--- src/rtl/fnd_pkg.sv ---
// rtl/fnd_pkg.sv - shared constants and helpers for the 7-segment scan controller
package fnd_pkg;

  localparam int BCD_W = 4;
  localparam logic [BCD_W-1:0] BCD_MAX = 4'd9;
  localparam int DEF_CLK_DIV = 50000;
  localparam int MAX_DIGITS = 32;

  // Active-low enables: ones in the low n bits switch every digit off
  function automatic logic [MAX_DIGITS-1:0] sel_all_off(input int n);
    logic [MAX_DIGITS-1:0] m;
    for (int i = 0; i < MAX_DIGITS; i++) m[i] = (i < n);
    return m;
  endfunction

  // Nibbles outside 0..9 are shown as 0
  function automatic logic [BCD_W-1:0] bcd_clamp(input logic [BCD_W-1:0] d);
    return (d > BCD_MAX) ? '0 : d;
  endfunction

endpackage

--- src/rtl/fnd_scan_timer.sv ---
// rtl/fnd_scan_timer.sv - slot prescaler, slot index and frame strobes
module fnd_scan_timer
  import fnd_pkg::*;
#(
  parameter int NUM_DIGITS = 4,
  parameter int CLK_DIV = DEF_CLK_DIV,
  localparam int IDX_W = (NUM_DIGITS > 1) ? $clog2(NUM_DIGITS) : 1,
  localparam int PRE_W = $clog2(CLK_DIV)
) (
  input  logic             clk,
  input  logic             rst_n,
  output logic [IDX_W-1:0] idx_next,        // slot index in the next cycle
  output logic             slot_start_next, // next cycle is cycle 0 of a slot
  output logic             frame_boundary   // this cycle is the last of the frame
);

  logic [PRE_W-1:0] presc;
  logic [IDX_W-1:0] idx;
  logic             presc_last;
  logic             idx_last;

  assign presc_last      = (presc == PRE_W'(CLK_DIV - 1));
  assign idx_last        = (idx == IDX_W'(NUM_DIGITS - 1));
  assign frame_boundary  = presc_last && idx_last;
  assign slot_start_next = presc_last;
  assign idx_next        = !presc_last ? idx : (idx_last ? '0 : idx + 1'b1);

  // Prescaler wraps every slot; slot index advances on each wrap
  always_ff @(posedge clk or negedge rst_n) begin
    if (!rst_n) begin
      presc <= '0;
      idx   <= '0;
    end else begin
      presc <= presc_last ? '0 : presc + 1'b1;
      idx   <= idx_next;
    end
  end

endmodule

--- src/rtl/fnd_scan_ctrl.sv ---
// rtl/fnd_scan_ctrl.sv - multiplexed 7-segment scan with double-buffered value
module fnd_scan_ctrl
  import fnd_pkg::*;
#(
  parameter int NUM_DIGITS = 4,
  parameter int CLK_DIV = DEF_CLK_DIV,
  parameter int BLANK_LZ = 1
) (
  input  logic                          clk,
  input  logic                          rst_n,
  input  logic                          wr_en,
  input  logic [BCD_W*NUM_DIGITS-1:0]   wr_data,
  output logic                          wr_ready,
  output logic [BCD_W-1:0]              number,
  output logic [NUM_DIGITS-1:0]         digit_sel,
  output logic                          frame_done
);

  localparam int IDX_W = (NUM_DIGITS > 1) ? $clog2(NUM_DIGITS) : 1;
  localparam int DW = BCD_W * NUM_DIGITS;
  localparam logic [MAX_DIGITS-1:0] SEL_OFF_W = sel_all_off(NUM_DIGITS);
  localparam logic [NUM_DIGITS-1:0] SEL_OFF = SEL_OFF_W[NUM_DIGITS-1:0];

  logic [IDX_W-1:0]    idx_next;
  logic                slot_start_next;
  logic                frame_boundary;
  logic [DW-1:0]       disp;
  logic [DW-1:0]       pend;
  logic [DW-1:0]       disp_next;
  logic [DW-1:0]       wr_clamped;
  logic                commit;
  logic                zero_run;
  logic [BCD_W-1:0]    digs [NUM_DIGITS];
  logic [NUM_DIGITS-1:0] blanked;

  fnd_scan_timer #(
    .NUM_DIGITS(NUM_DIGITS),
    .CLK_DIV   (CLK_DIV)
  ) u_timer (
    .clk            (clk),
    .rst_n          (rst_n),
    .idx_next       (idx_next),
    .slot_start_next(slot_start_next),
    .frame_boundary (frame_boundary)
  );

  // Pending buffer only changes hands on the last cycle of a frame
  assign commit    = frame_boundary && !wr_ready;
  assign disp_next = commit ? pend : disp;

  // Clamp each incoming nibble so only valid BCD reaches the pending buffer
  always_comb begin
    wr_clamped = '0;
    for (int k = 0; k < NUM_DIGITS; k++)
      wr_clamped[k*BCD_W +: BCD_W] = bcd_clamp(wr_data[k*BCD_W +: BCD_W]);
  end

  // Split the upcoming display value into digits and mark leading zeros
  always_comb begin
    digs     = '{default: '0};
    blanked  = '0;
    zero_run = 1'b1;
    for (int k = NUM_DIGITS - 1; k >= 0; k--) begin
      digs[k]    = disp_next[k*BCD_W +: BCD_W];
      zero_run   = zero_run && (digs[k] == '0);
      blanked[k] = (BLANK_LZ != 0) && (k != 0) && zero_run;
    end
  end

  // Write handshake: wr_ready low doubles as the pending-valid flag
  always_ff @(posedge clk or negedge rst_n) begin
    if (!rst_n) begin
      disp     <= '0;
      pend     <= '0;
      wr_ready <= 1'b1;
    end else if (commit) begin
      disp     <= pend;
      wr_ready <= 1'b1;
    end else if (wr_en && wr_ready) begin
      pend     <= wr_clamped;
      wr_ready <= 1'b0;
    end
  end

  // Scan outputs registered for the slot position the timer enters next
  always_ff @(posedge clk or negedge rst_n) begin
    if (!rst_n) begin
      number     <= '0;
      digit_sel  <= SEL_OFF;
      frame_done <= 1'b0;
    end else begin
      frame_done <= frame_boundary;
      if (slot_start_next) begin
        number    <= digs[idx_next];
        digit_sel <= SEL_OFF;
      end else if (blanked[idx_next]) begin
        digit_sel <= SEL_OFF;
      end else begin
        digit_sel <= ~(NUM_DIGITS'(1) << idx_next);
      end
    end
  end

endmodule

--- config.mk ---
export PLATFORM = asap7
export DESIGN_NAME = fnd_scan_ctrl
export DESIGN_NICKNAME = d
export VERILOG_FILES = /design/src/rtl/fnd_pkg.sv /design/src/rtl/fnd_scan_timer.sv /design/src/rtl/fnd_scan_ctrl.sv
export SDC_FILE = /design/constraint.sdc
export NUM_CORES = 1
export LEC_CHECK = 0
export ABC_AREA = 1
export BUFFER_PORTS_ARGS = -buffer_cell BUFx3_ASAP7_75t_R
export CAP_MARGIN = 10
export CORE_ASPECT_RATIO = 1.2
export CORE_MARGIN = 2
export CORE_UTILIZATION = 45
export CORNER = BC
export CTS_BUF_LIST = BUFx8_ASAP7_75t_R BUFx16f_ASAP7_75t_R
export CTS_CLUSTER_DIAMETER = 50
export DETAILED_ROUTE_END_ITERATION = 8
export GPL_ROUTABILITY_DRIVEN = 0
export MAX_ROUTING_LAYER = M5
export PLACE_DENSITY_LB_ADDON = 0.3
export SLEW_MARGIN = 0
export SYNTH_ARGS = -nofsm -noshare
export SYNTH_HDL_FRONTEND = slang
export SYNTH_HIERARCHICAL = 1
export SYNTH_MINIMUM_KEEP_SIZE = 0
export SYNTH_SLANG_ARGS = --single-unit
--- constraint.sdc ---
# times in ps, capacitances in fF
create_clock -name clk -period 295 [get_ports clk]
set_input_delay 29.5 -clock clk [delete_from_list [all_inputs] [get_ports clk]]
set_output_delay 29.5 -clock clk [all_outputs]
set_load 2 [all_outputs]
==> results of run 1 <==
-- critical path, cell delays in order, from the launching register on --
cell         delay, ps
DFFASRHQNx1         49
NOR2x2              19
NAND2x2             18
NOR3x1              15
NAND2x2             17
NOR3x1              17
BUFx3               29
AOI21x1             18
NOR2x1              18
NOR2x1              11
NAND2x1             10
NOR2x1              10
AOI21x1             13
NAND2x1             11
-- state kept, by name (all words and copies together), names as in the netlist --
register       count
disp              16
pend              16
digit_sel          4
u_timer/idx        2
frame_done         1
number             4
u_timer/presc     16
wr_ready           1
-- layout make-up --
type / count / area share [%]
clock inverter: 6 / 0.486
timing repair buffer: 41 / 6.18
inverter: 67 / 4.91
sequential: 60 / 37.9
tap: 84 / 4.09
clock buffer: 10 / 2.92
multi-input combinational: 218 / 39.1
tie: 60 / 4.38
-- worst min-delay path by stage --
stage / start / end / slack, ps
floorplan: rst_n / digit_sel[0] / 4
global placement: u_timer/presc[0] / u_timer/presc[0] / 40
detailed placement: u_timer/presc[0] / u_timer/presc[0] / 41
CTS: wr_en / wr_ready / 8
global route: wr_en / wr_ready / 8
finish: wr_en / wr_ready / 9
-- synth_stat cells, types with 4 or more instances --
cell and n:
NAND2x2 4, AOI21x1 28, BUFx2 5, AO21x1 22
OAI21x1 8, NAND2x1 33, NAND3x1 8, AND2x2 10
NOR2x2 11, NOR2x1 50, XOR2x2 8, INVx1 67
NOR3x1 5, DFFASRHQNx1 60, AND3x1 15
-- through the flow --
| stage | hold WS (ps) | setup WS [ps] |
|---|---|---|
| 5_1_grt | 8.33 | 9.49 |
| 4_1_cts | 7.77 | 7.30 |
| 3_5_place_dp | 41.3 | 8.86 |
| 3_3_place_gp | 40.4 | 15.5 |
| 2_1_floorplan | 3.71 | 17.9 |
| 6_report | 8.61 | 20.3 |
-- cells by family after synthesis --
family | share of synthesized area [%]
simple gates | 28.3
buf+inv | 8.64
compound gates | 14.4
flops | 44.9
xor+xnor | 3.51
other cells | 0.173
-- layer usage --
layer	part of all wire (%)	GRT usage, %	up-vias
M1	-	-	1240
M2	38	9.45	1661
M3	53	10.4	80
M4	6.0	1.99	23
M5	2.9	1.66	0
M6	0	-	0
M7	0	-	-
-- report_power, final --
group          switching [mW]  total (mW)  internal [mW]  leakage [nW]
sequential            0.00116       0.187          0.186          6.24
combinational          0.0200      0.0293        0.00923          23.0
clock                   0.110       0.268          0.157          1.65
-- repair_timing --
| action | 4_1_cts | 5_1_grt |
|---|---|---|
| resized for setup | 0 | 1 |
| hold buffers | 0 | 0 |
| setup endpoints to repair | 0 | 3 |
| setup buffers | 0 | 2 |
==> flow_summary.ini, run 1 <==
[synth]
synth-seq-cells = 60
synth-main-ff-cell = DFFASRHQNx1
seq_area_frac_synth_pct = 44.9
avgSynthCellArea_um2 = 0.141
synth_area_um2 = 50.6
synth.top_cell.area_share_pct = 44.9
synthCells = 360
synth_area_leader_cell = DFFASRHQNx1
yosysUniqueCellTypes = 31
synthArstFlopShare_pct = 100
ys_warn_count = 33
yosys-top-cells-area = DFFASRHQNx1, NOR2x1, AOI21x1

[final_layout]
nets = 476
fin_util_pct = 55.0
n_fill_cell = 594
area_growth_pct = 18.4
register_area_um2 = 22.7
drive_above_1_share_pct = 20.8
instances_no_fill = 546
most-common-layout-cells = INVx1, DFFASRHQNx1, TIEHIx1
multiInputGateArea_um2 = 23.4
final_common_cell = INVx1
antennaDiodeCount = 0
design_area_um2 = 59.9

[clock_network]
clock_path_buffers = 2
cts_tree = done
root_buffer = BUFx8
cts.sinks = 60
numCtsBuffers = 9
path_clk_slew_ps = 10
clock_latency_ps = 40
cts_htree_levels = 3

[floorplan]
start_util_pct = 46.5
io_pins = 29
dieArea_um2 = 214
die_width_um = 13.7
core_area_um2 = 109
row_count = 42
die_h_um = 15.6

[min_path]
whs_path_depth = 3
hold_path.class = input pin to register

[drt]
wl_m2_um = 302
num_vias = 3004
ant_nets = 0
drc = 0
wl_per_cell_um = 1.47
drtIter0Drc = 46
dr_wl_m3_um = 429
m4_length_um = 48
wl_um = 804
post_drt_via_cell_ratio = 5.50
drt-pass1-iter-count = 2

[power]
power.leakage_nw = 30.9
irDropWorstVdd_v = 0.00302
power.density_nw_per_um2 = 8080
finalPower_uw = 484

[timing]
slew_violations = 0
hold_violations = 0
min_period_ps = 275
final.period_utilization_pct = 93.1
setup_viol = 0
clock.fmax_mhz = 3640
fin_skew_ps = 2.16
rsz0062_at_grt = no
maxSlewHeadroom_pct = 53.9
tns_ps = 0
worstMarginPinSlew_ps = 148

[placement]
portBuffers = 28
dp_cells = 528
hpwl_um = 662
place_area_um2 = 57.6

[worst_setup_path]
cp.required_ps = 320
rrSetupSlack_ps = 20
crit_path_start = u_timer/presc[3]
cp-start-kind = register
r2r_end = digit_sel[2]
end_kind = register
cp_max_fo = 12
critPathCapture = digit_sel[2]
crit_type = register to register
worst-r2r-cell-count = 13
r2r_start = u_timer/presc[3]
crit_arrival_ps = 300

[global_route]
globalRouteOverflowTotal = 0
first_global_vias = 2996
grt_pass1_wl_um = 1360
grt_usage_pct = 6.30
grt_max_degree = 61

[job]
max_cap_viol_count = 0

[outcome]
outcome = complete, no violations
Note: power is estimated with default switching activity, not from simulation.
==> run 2: changes to the inputs <==
--- a/config.mk
+++ b/config.mk
@@ -5,7 +5,6 @@
 export SDC_FILE = /design/constraint.sdc
 export NUM_CORES = 1
 export LEC_CHECK = 0
-export ABC_AREA = 1
 export BUFFER_PORTS_ARGS = -buffer_cell BUFx3_ASAP7_75t_R
 export CAP_MARGIN = 10
 export CORE_ASPECT_RATIO = 1.2
@@ -21,6 +20,4 @@
 export SLEW_MARGIN = 0
 export SYNTH_ARGS = -nofsm -noshare
 export SYNTH_HDL_FRONTEND = slang
-export SYNTH_HIERARCHICAL = 1
-export SYNTH_MINIMUM_KEEP_SIZE = 0
 export SYNTH_SLANG_ARGS = --single-unit
==> flow_summary.ini, run 2 <==
[global_route]
grt_max_degree = 61
grt_usage_pct = 6.71
grt_pass1_wl_um = 1270
globalRouteOverflowTotal = 0
first_global_vias = 2671

[worst_setup_path]
slowest_stage = DFFASRHQNx1
crit_family = simple AND/OR/NAND/NOR gates
crit_chain = OR4x1, OR4x1, OR4x1, BUFx3, OA211x2, OA22x2
end_kind = register
crit_arrival_ps = 288
cpPeakStageDelay_ps = 54
cp_max_fo = 13
crit_type = register to register
r2r_start = u_timer.presc[0]
cp.required_ps = 330
rrSetupSlack_ps = 41
path_common_cell = OR4x1
cp-start-kind = register
r2r_end = number[0]
worst-r2r-cell-count = 6
worst-path-buf-inv = 1

[timing]
slew_violations = 0
clock.fmax_mhz = 3940
holdWs_ps = 4.39
setup_ws_ps = 41.5
min_period_ps = 254
hold_violations = 0
fin_skew_ps = 2.06
final.period_utilization_pct = 85.9
setup_viol = 0
rsz0062_at_grt = no
worstMarginPinSlew_ps = 149
maxSlewHeadroom_pct = 53.6
tns_ps = 0

[final_layout]
most-common-layout-cells = DFFASRHQNx1, TIEHIx1, INVx1
fin_util_pct = 56.4
area_growth_pct = 22.0
largestRegisters = disp x16, pend x16, u_timer.presc x16
nets = 402
drive_above_1_share_pct = 26.8
antennaDiodeCount = 0

[min_path]
min_from = wr_data[6]
whs_path_depth = 3
hold_path.class = input pin to register
min_to = pend[7]

[outcome]
outcome = complete, no violations

[synth]
synthArstFlopShare_pct = 100
synth-main-ff-cell = DFFASRHQNx1
avgSynthCellArea_um2 = 0.150
synth_area_um2 = 43.1
synthCells = 287
seq_area_frac_synth_pct = 52.8
synth-seq-cells = 60
synth_area_leader_cell = DFFASRHQNx1
yosys-top-cells-area = DFFASRHQNx1, OAI21x1, INVx1
post-synth-top-count-cell = DFFASRHQNx1
synth.top_cell.area_share_pct = 52.8
ys_warn_count = 1
synth_common_cells = DFFASRHQNx1, INVx1, AO21x1, NAND2x1, OA21x2
yosysUniqueCellTypes = 25

[power]
switchingPower_uw = 127
pwr-share-comb_pct = 4.9
power.leakage_nw = 27.9
p_seq_share_pct = 37.6
p_int_uw = 385
p_sw_share_pct = 24.7
irDropWorstVdd_v = 0.00314
power.density_nw_per_um2 = 9740
clockPowerShare_pct = 57.6

[drt]
wl_um = 768
drtIter0Drc = 93
wl_m2_um = 286
wl_per_cell_um = 1.65
num_vias = 2913
m4_length_um = 74
post_drt_via_cell_ratio = 6.25
drt-pass1-iter-count = 2
drc = 0
dr_wl_m3_um = 368
ant_nets = 0

[clock_network]
cts_htree_levels = 3
clock_latency_ps = 39
cts.sinks = 60
clock_path_buffers = 2
postCtsSetupRepairBufs = 0
holdBufCountCts = 0
path_clk_slew_ps = 10
numCtsBuffers = 9
post_cts_resized = 0
cts_tree = done
root_buffer = BUFx8

[job]
max_cap_viol_count = 0

[floorplan]
core_area_um2 = 93.3
dieArea_um2 = 190
start_util_pct = 46.2
die_h_um = 14.7
io_pins = 29
row_count = 39
die_width_um = 12.9

[placement]
hpwl_um = 596
portBuffers = 28
pre_cts_slack_ps = 45.4
## run 2: kinds of logic after synthesis
kind of cell    Yosys count  share of synthesized area [%]
compound gates           69                           17.2
xor+xnor                 10                           3.72
buf+inv                  52                           5.82
flops                    60                           52.8
other cells               1                          0.102
simple gates             95                           20.3
## run 2: power by group through the flow
stage	Sequential (mW)	Combinational [mW]	Clock, mW
finish	0.192	0.0249	0.295
global route	0.192	0.0268	0.308
CTS	0.192	0.0247	0.298
detailed placement	0.196	0.0247	0
global placement	0.196	0.0244	0
floorplan	0.196	0.00978	0
## run 2: worst max-delay path by stage
stage | start | end | cells past startpoint
6_report | u_timer.presc[0] | number[0] | 6
5_1_grt | u_timer.presc[0] | number[0] | 6
3_5_place_dp | u_timer.presc[0] | u_timer.presc[15] | 6
4_1_cts | u_timer.presc[0] | u_timer.presc[15] | 6
3_3_place_gp | u_timer.presc[0] | u_timer.presc[15] | 6
2_1_floorplan | u_timer.presc[0] | u_timer.presc[15] | 7
## run 2: final cells by class
cell class / instances / area, µm²
multi-input combinational: 174 / 17.8
sequential: 60 / 22.7
inverter: 45 / 1.97
timing repair buffer: 33 / 2.89
fill: 489 / 40.7
clock inverter: 4 / 0.190
tap: 78 / 2.27
clock buffer: 12 / 2.10
tie: 60 / 2.62
## run 2: routing by layer
layer	global-route usage (%)	share of wire [%]
M2	11.0	37
M3	9.73	48
M4	2.04	9.6
M5	2.62	4.9
M6	-	0
M7	-	0
## run 2: stage by stage
step | instance area, µm² | power, mW | std cells
final | 52.6 | 0.512 | 466
after global routing | 52.6 | 0.526 | 466
after CTS | 52.6 | 0.515 | 466
after detailed placement | 50.3 | 0.221 | 450
after global placement | 50.3 | 0.221 | 450
after floorplan | 45.7 | 0.206 | 346
## run 2: tightest hold or removal path, delay by kind of cell
family          cells  cell delay (ps)
compound gates      1                5
buf+inv             1               10
simple gates        1               11
==> run 3: changes to the inputs <==
--- a/config.mk
+++ b/config.mk
@@ -8,7 +8,7 @@
 export BUFFER_PORTS_ARGS = -buffer_cell BUFx3_ASAP7_75t_R
 export CAP_MARGIN = 10
 export CORE_ASPECT_RATIO = 1.2
-export CORE_MARGIN = 2
+export CORE_MARGIN = 1.5
 export CORE_UTILIZATION = 45
 export CORNER = BC
 export CTS_BUF_LIST = BUFx8_ASAP7_75t_R BUFx16f_ASAP7_75t_R
==> flow_summary.ini, run 3 (synthesis results as in run 2) <==
[outcome]
outcome = complete, no violations

[power]
power.density_nw_per_um2 = 9970
p_int_uw = 399
finalPower_uw = 525
pwr-share-comb_pct = 4.7
switchingPower_uw = 126
p_seq_share_pct = 36.6
clockPowerShare_pct = 58.6
power.leakage_nw = 28.0
p_sw_share_pct = 24.0
irDropWorstVdd_v = 0.00306

[clock_network]
cts_htree_levels = 3
cts_tree = done
clock_latency_ps = 39
root_buffer = BUFx8
path_clk_slew_ps = 10
holdBufCountCts = 0
clock_path_buffers = 2
post_cts_resized = 0
numCtsBuffers = 9
postCtsSetupRepairBufs = 0
cts.sinks = 60

[drt]
wl_per_cell_um = 1.57
post_drt_via_cell_ratio = 5.98
drt-pass1-iter-count = 4
m4_length_um = 60
num_vias = 2779
drc = 0
wl_m2_um = 290
dr_wl_m3_um = 353
wl_um = 731
drtIter0Drc = 94
ant_nets = 0

[placement]
place_area_um2 = 50.3
dp_cells = 450
pre_cts_slack_ps = 45.5
hpwl_um = 568
portBuffers = 28

[global_route]
first_global_vias = 2654
grt_usage_pct = 7.68
grt_pass1_wl_um = 1230
grt_max_degree = 61
globalRouteOverflowTotal = 0

[timing]
clock.fmax_mhz = 3960
slew_violations = 0
setup_viol = 0
fin_skew_ps = 2.00
worstMarginPinSlew_ps = 154
final.period_utilization_pct = 85.6
hold_violations = 0
setup_ws_ps = 42.4
min_period_ps = 253
rsz0062_at_grt = no
tns_ps = 0
maxSlewHeadroom_pct = 52.0
holdWs_ps = 3.66

[final_layout]
design_area_um2 = 52.6
fin_util_pct = 56.1
nets = 402
antennaDiodeCount = 0
n_fill_cell = 507
most-common-layout-cells = DFFASRHQNx1, TIEHIx1, INVx1
largestRegisters = disp x16, pend x16, u_timer.presc x16
area_growth_pct = 22.2
drive_above_1_share_pct = 27.1
instances_no_fill = 465

[worst_setup_path]
cp_max_fo = 11
cp.required_ps = 330
cp-start-kind = register
path_common_cell = OR4x1
r2r_start = u_timer.presc[0]
crit_arrival_ps = 287
slowest_stage = DFFASRHQNx1
crit_path_start = u_timer.presc[0]
end_kind = register
crit_chain = OR4x1, OR4x1, OR4x1, AO21x1, OA211x2, AO21x1
crit_type = register to register
cpPeakStageDelay_ps = 53

[floorplan]
row_count = 39
core_area_um2 = 93.8
die_width_um = 11.9
io_pins = 29
dieArea_um2 = 164
die_h_um = 13.7
start_util_pct = 45.9

[min_path]
hold_path.class = input pin to register
min_from = wr_data[14]

[job]
max_cap_viol_count = 0
[run 3: cell count changes in the layout (fill, tap and decap cells not counted), sizes merged]
| cell | before | now |
|---|---|---|
| BUF | 45 | 46 |
| INV | 49 | 47 |
[run 3: final cells by class]
type	instances	area [µm²]	area share, %
Inverter	45	1.97	3.74
Sequential cell	60	22.7	43.2
Clock inverter	2	0.102	0.194
Tie cell	60	2.62	4.98
Timing Repair Buffer	33	2.89	5.48
Tap cell	78	2.27	4.32
Clock buffer	13	2.27	4.32
Multi-Input combinational cell	174	17.8	33.8
[run 3: power by group through the flow]
stage          clock network (mW)  registers [mW]  logic [mW]
6_report                    0.308           0.192      0.0249
2_1_floorplan                   0           0.196     0.00978
5_1_grt                     0.321           0.192      0.0268
4_1_cts                     0.311           0.192      0.0248
3_5_place_dp                    0           0.196      0.0248
3_3_place_gp                    0           0.196      0.0245
[run 3: final timing paths]
kind | to | slack (ps) | cells after the start
max in group asynchronous | wr_ready | 221 | 1
worst min-delay path | pend[15] | 4 | 3
worst max register to register | digit_sel[1] | 42 | 6
worst max-delay path | digit_sel[1] | 42 | 6
worst min register to register | pend[5] | 39 | 1
min in group asynchronous | number[2] | 10 | 1
[run 3: metal layers]
layer | global-route usage, % | part of all wire [%]
M7 | - | 0
M6 | - | 0
M5 | 2.32 | 3.6
M4 | 2.43 | 8.2
M3 | 10.9 | 48
M2 | 13.6 | 40
[run 3: critical path, delay by kind of cell (launching register included)]
family           cells  cell delay, ps
AND/OR/NAND/NOR      3             123
flip-flops           1              53
AO/OA/AOI/OAI        3              69
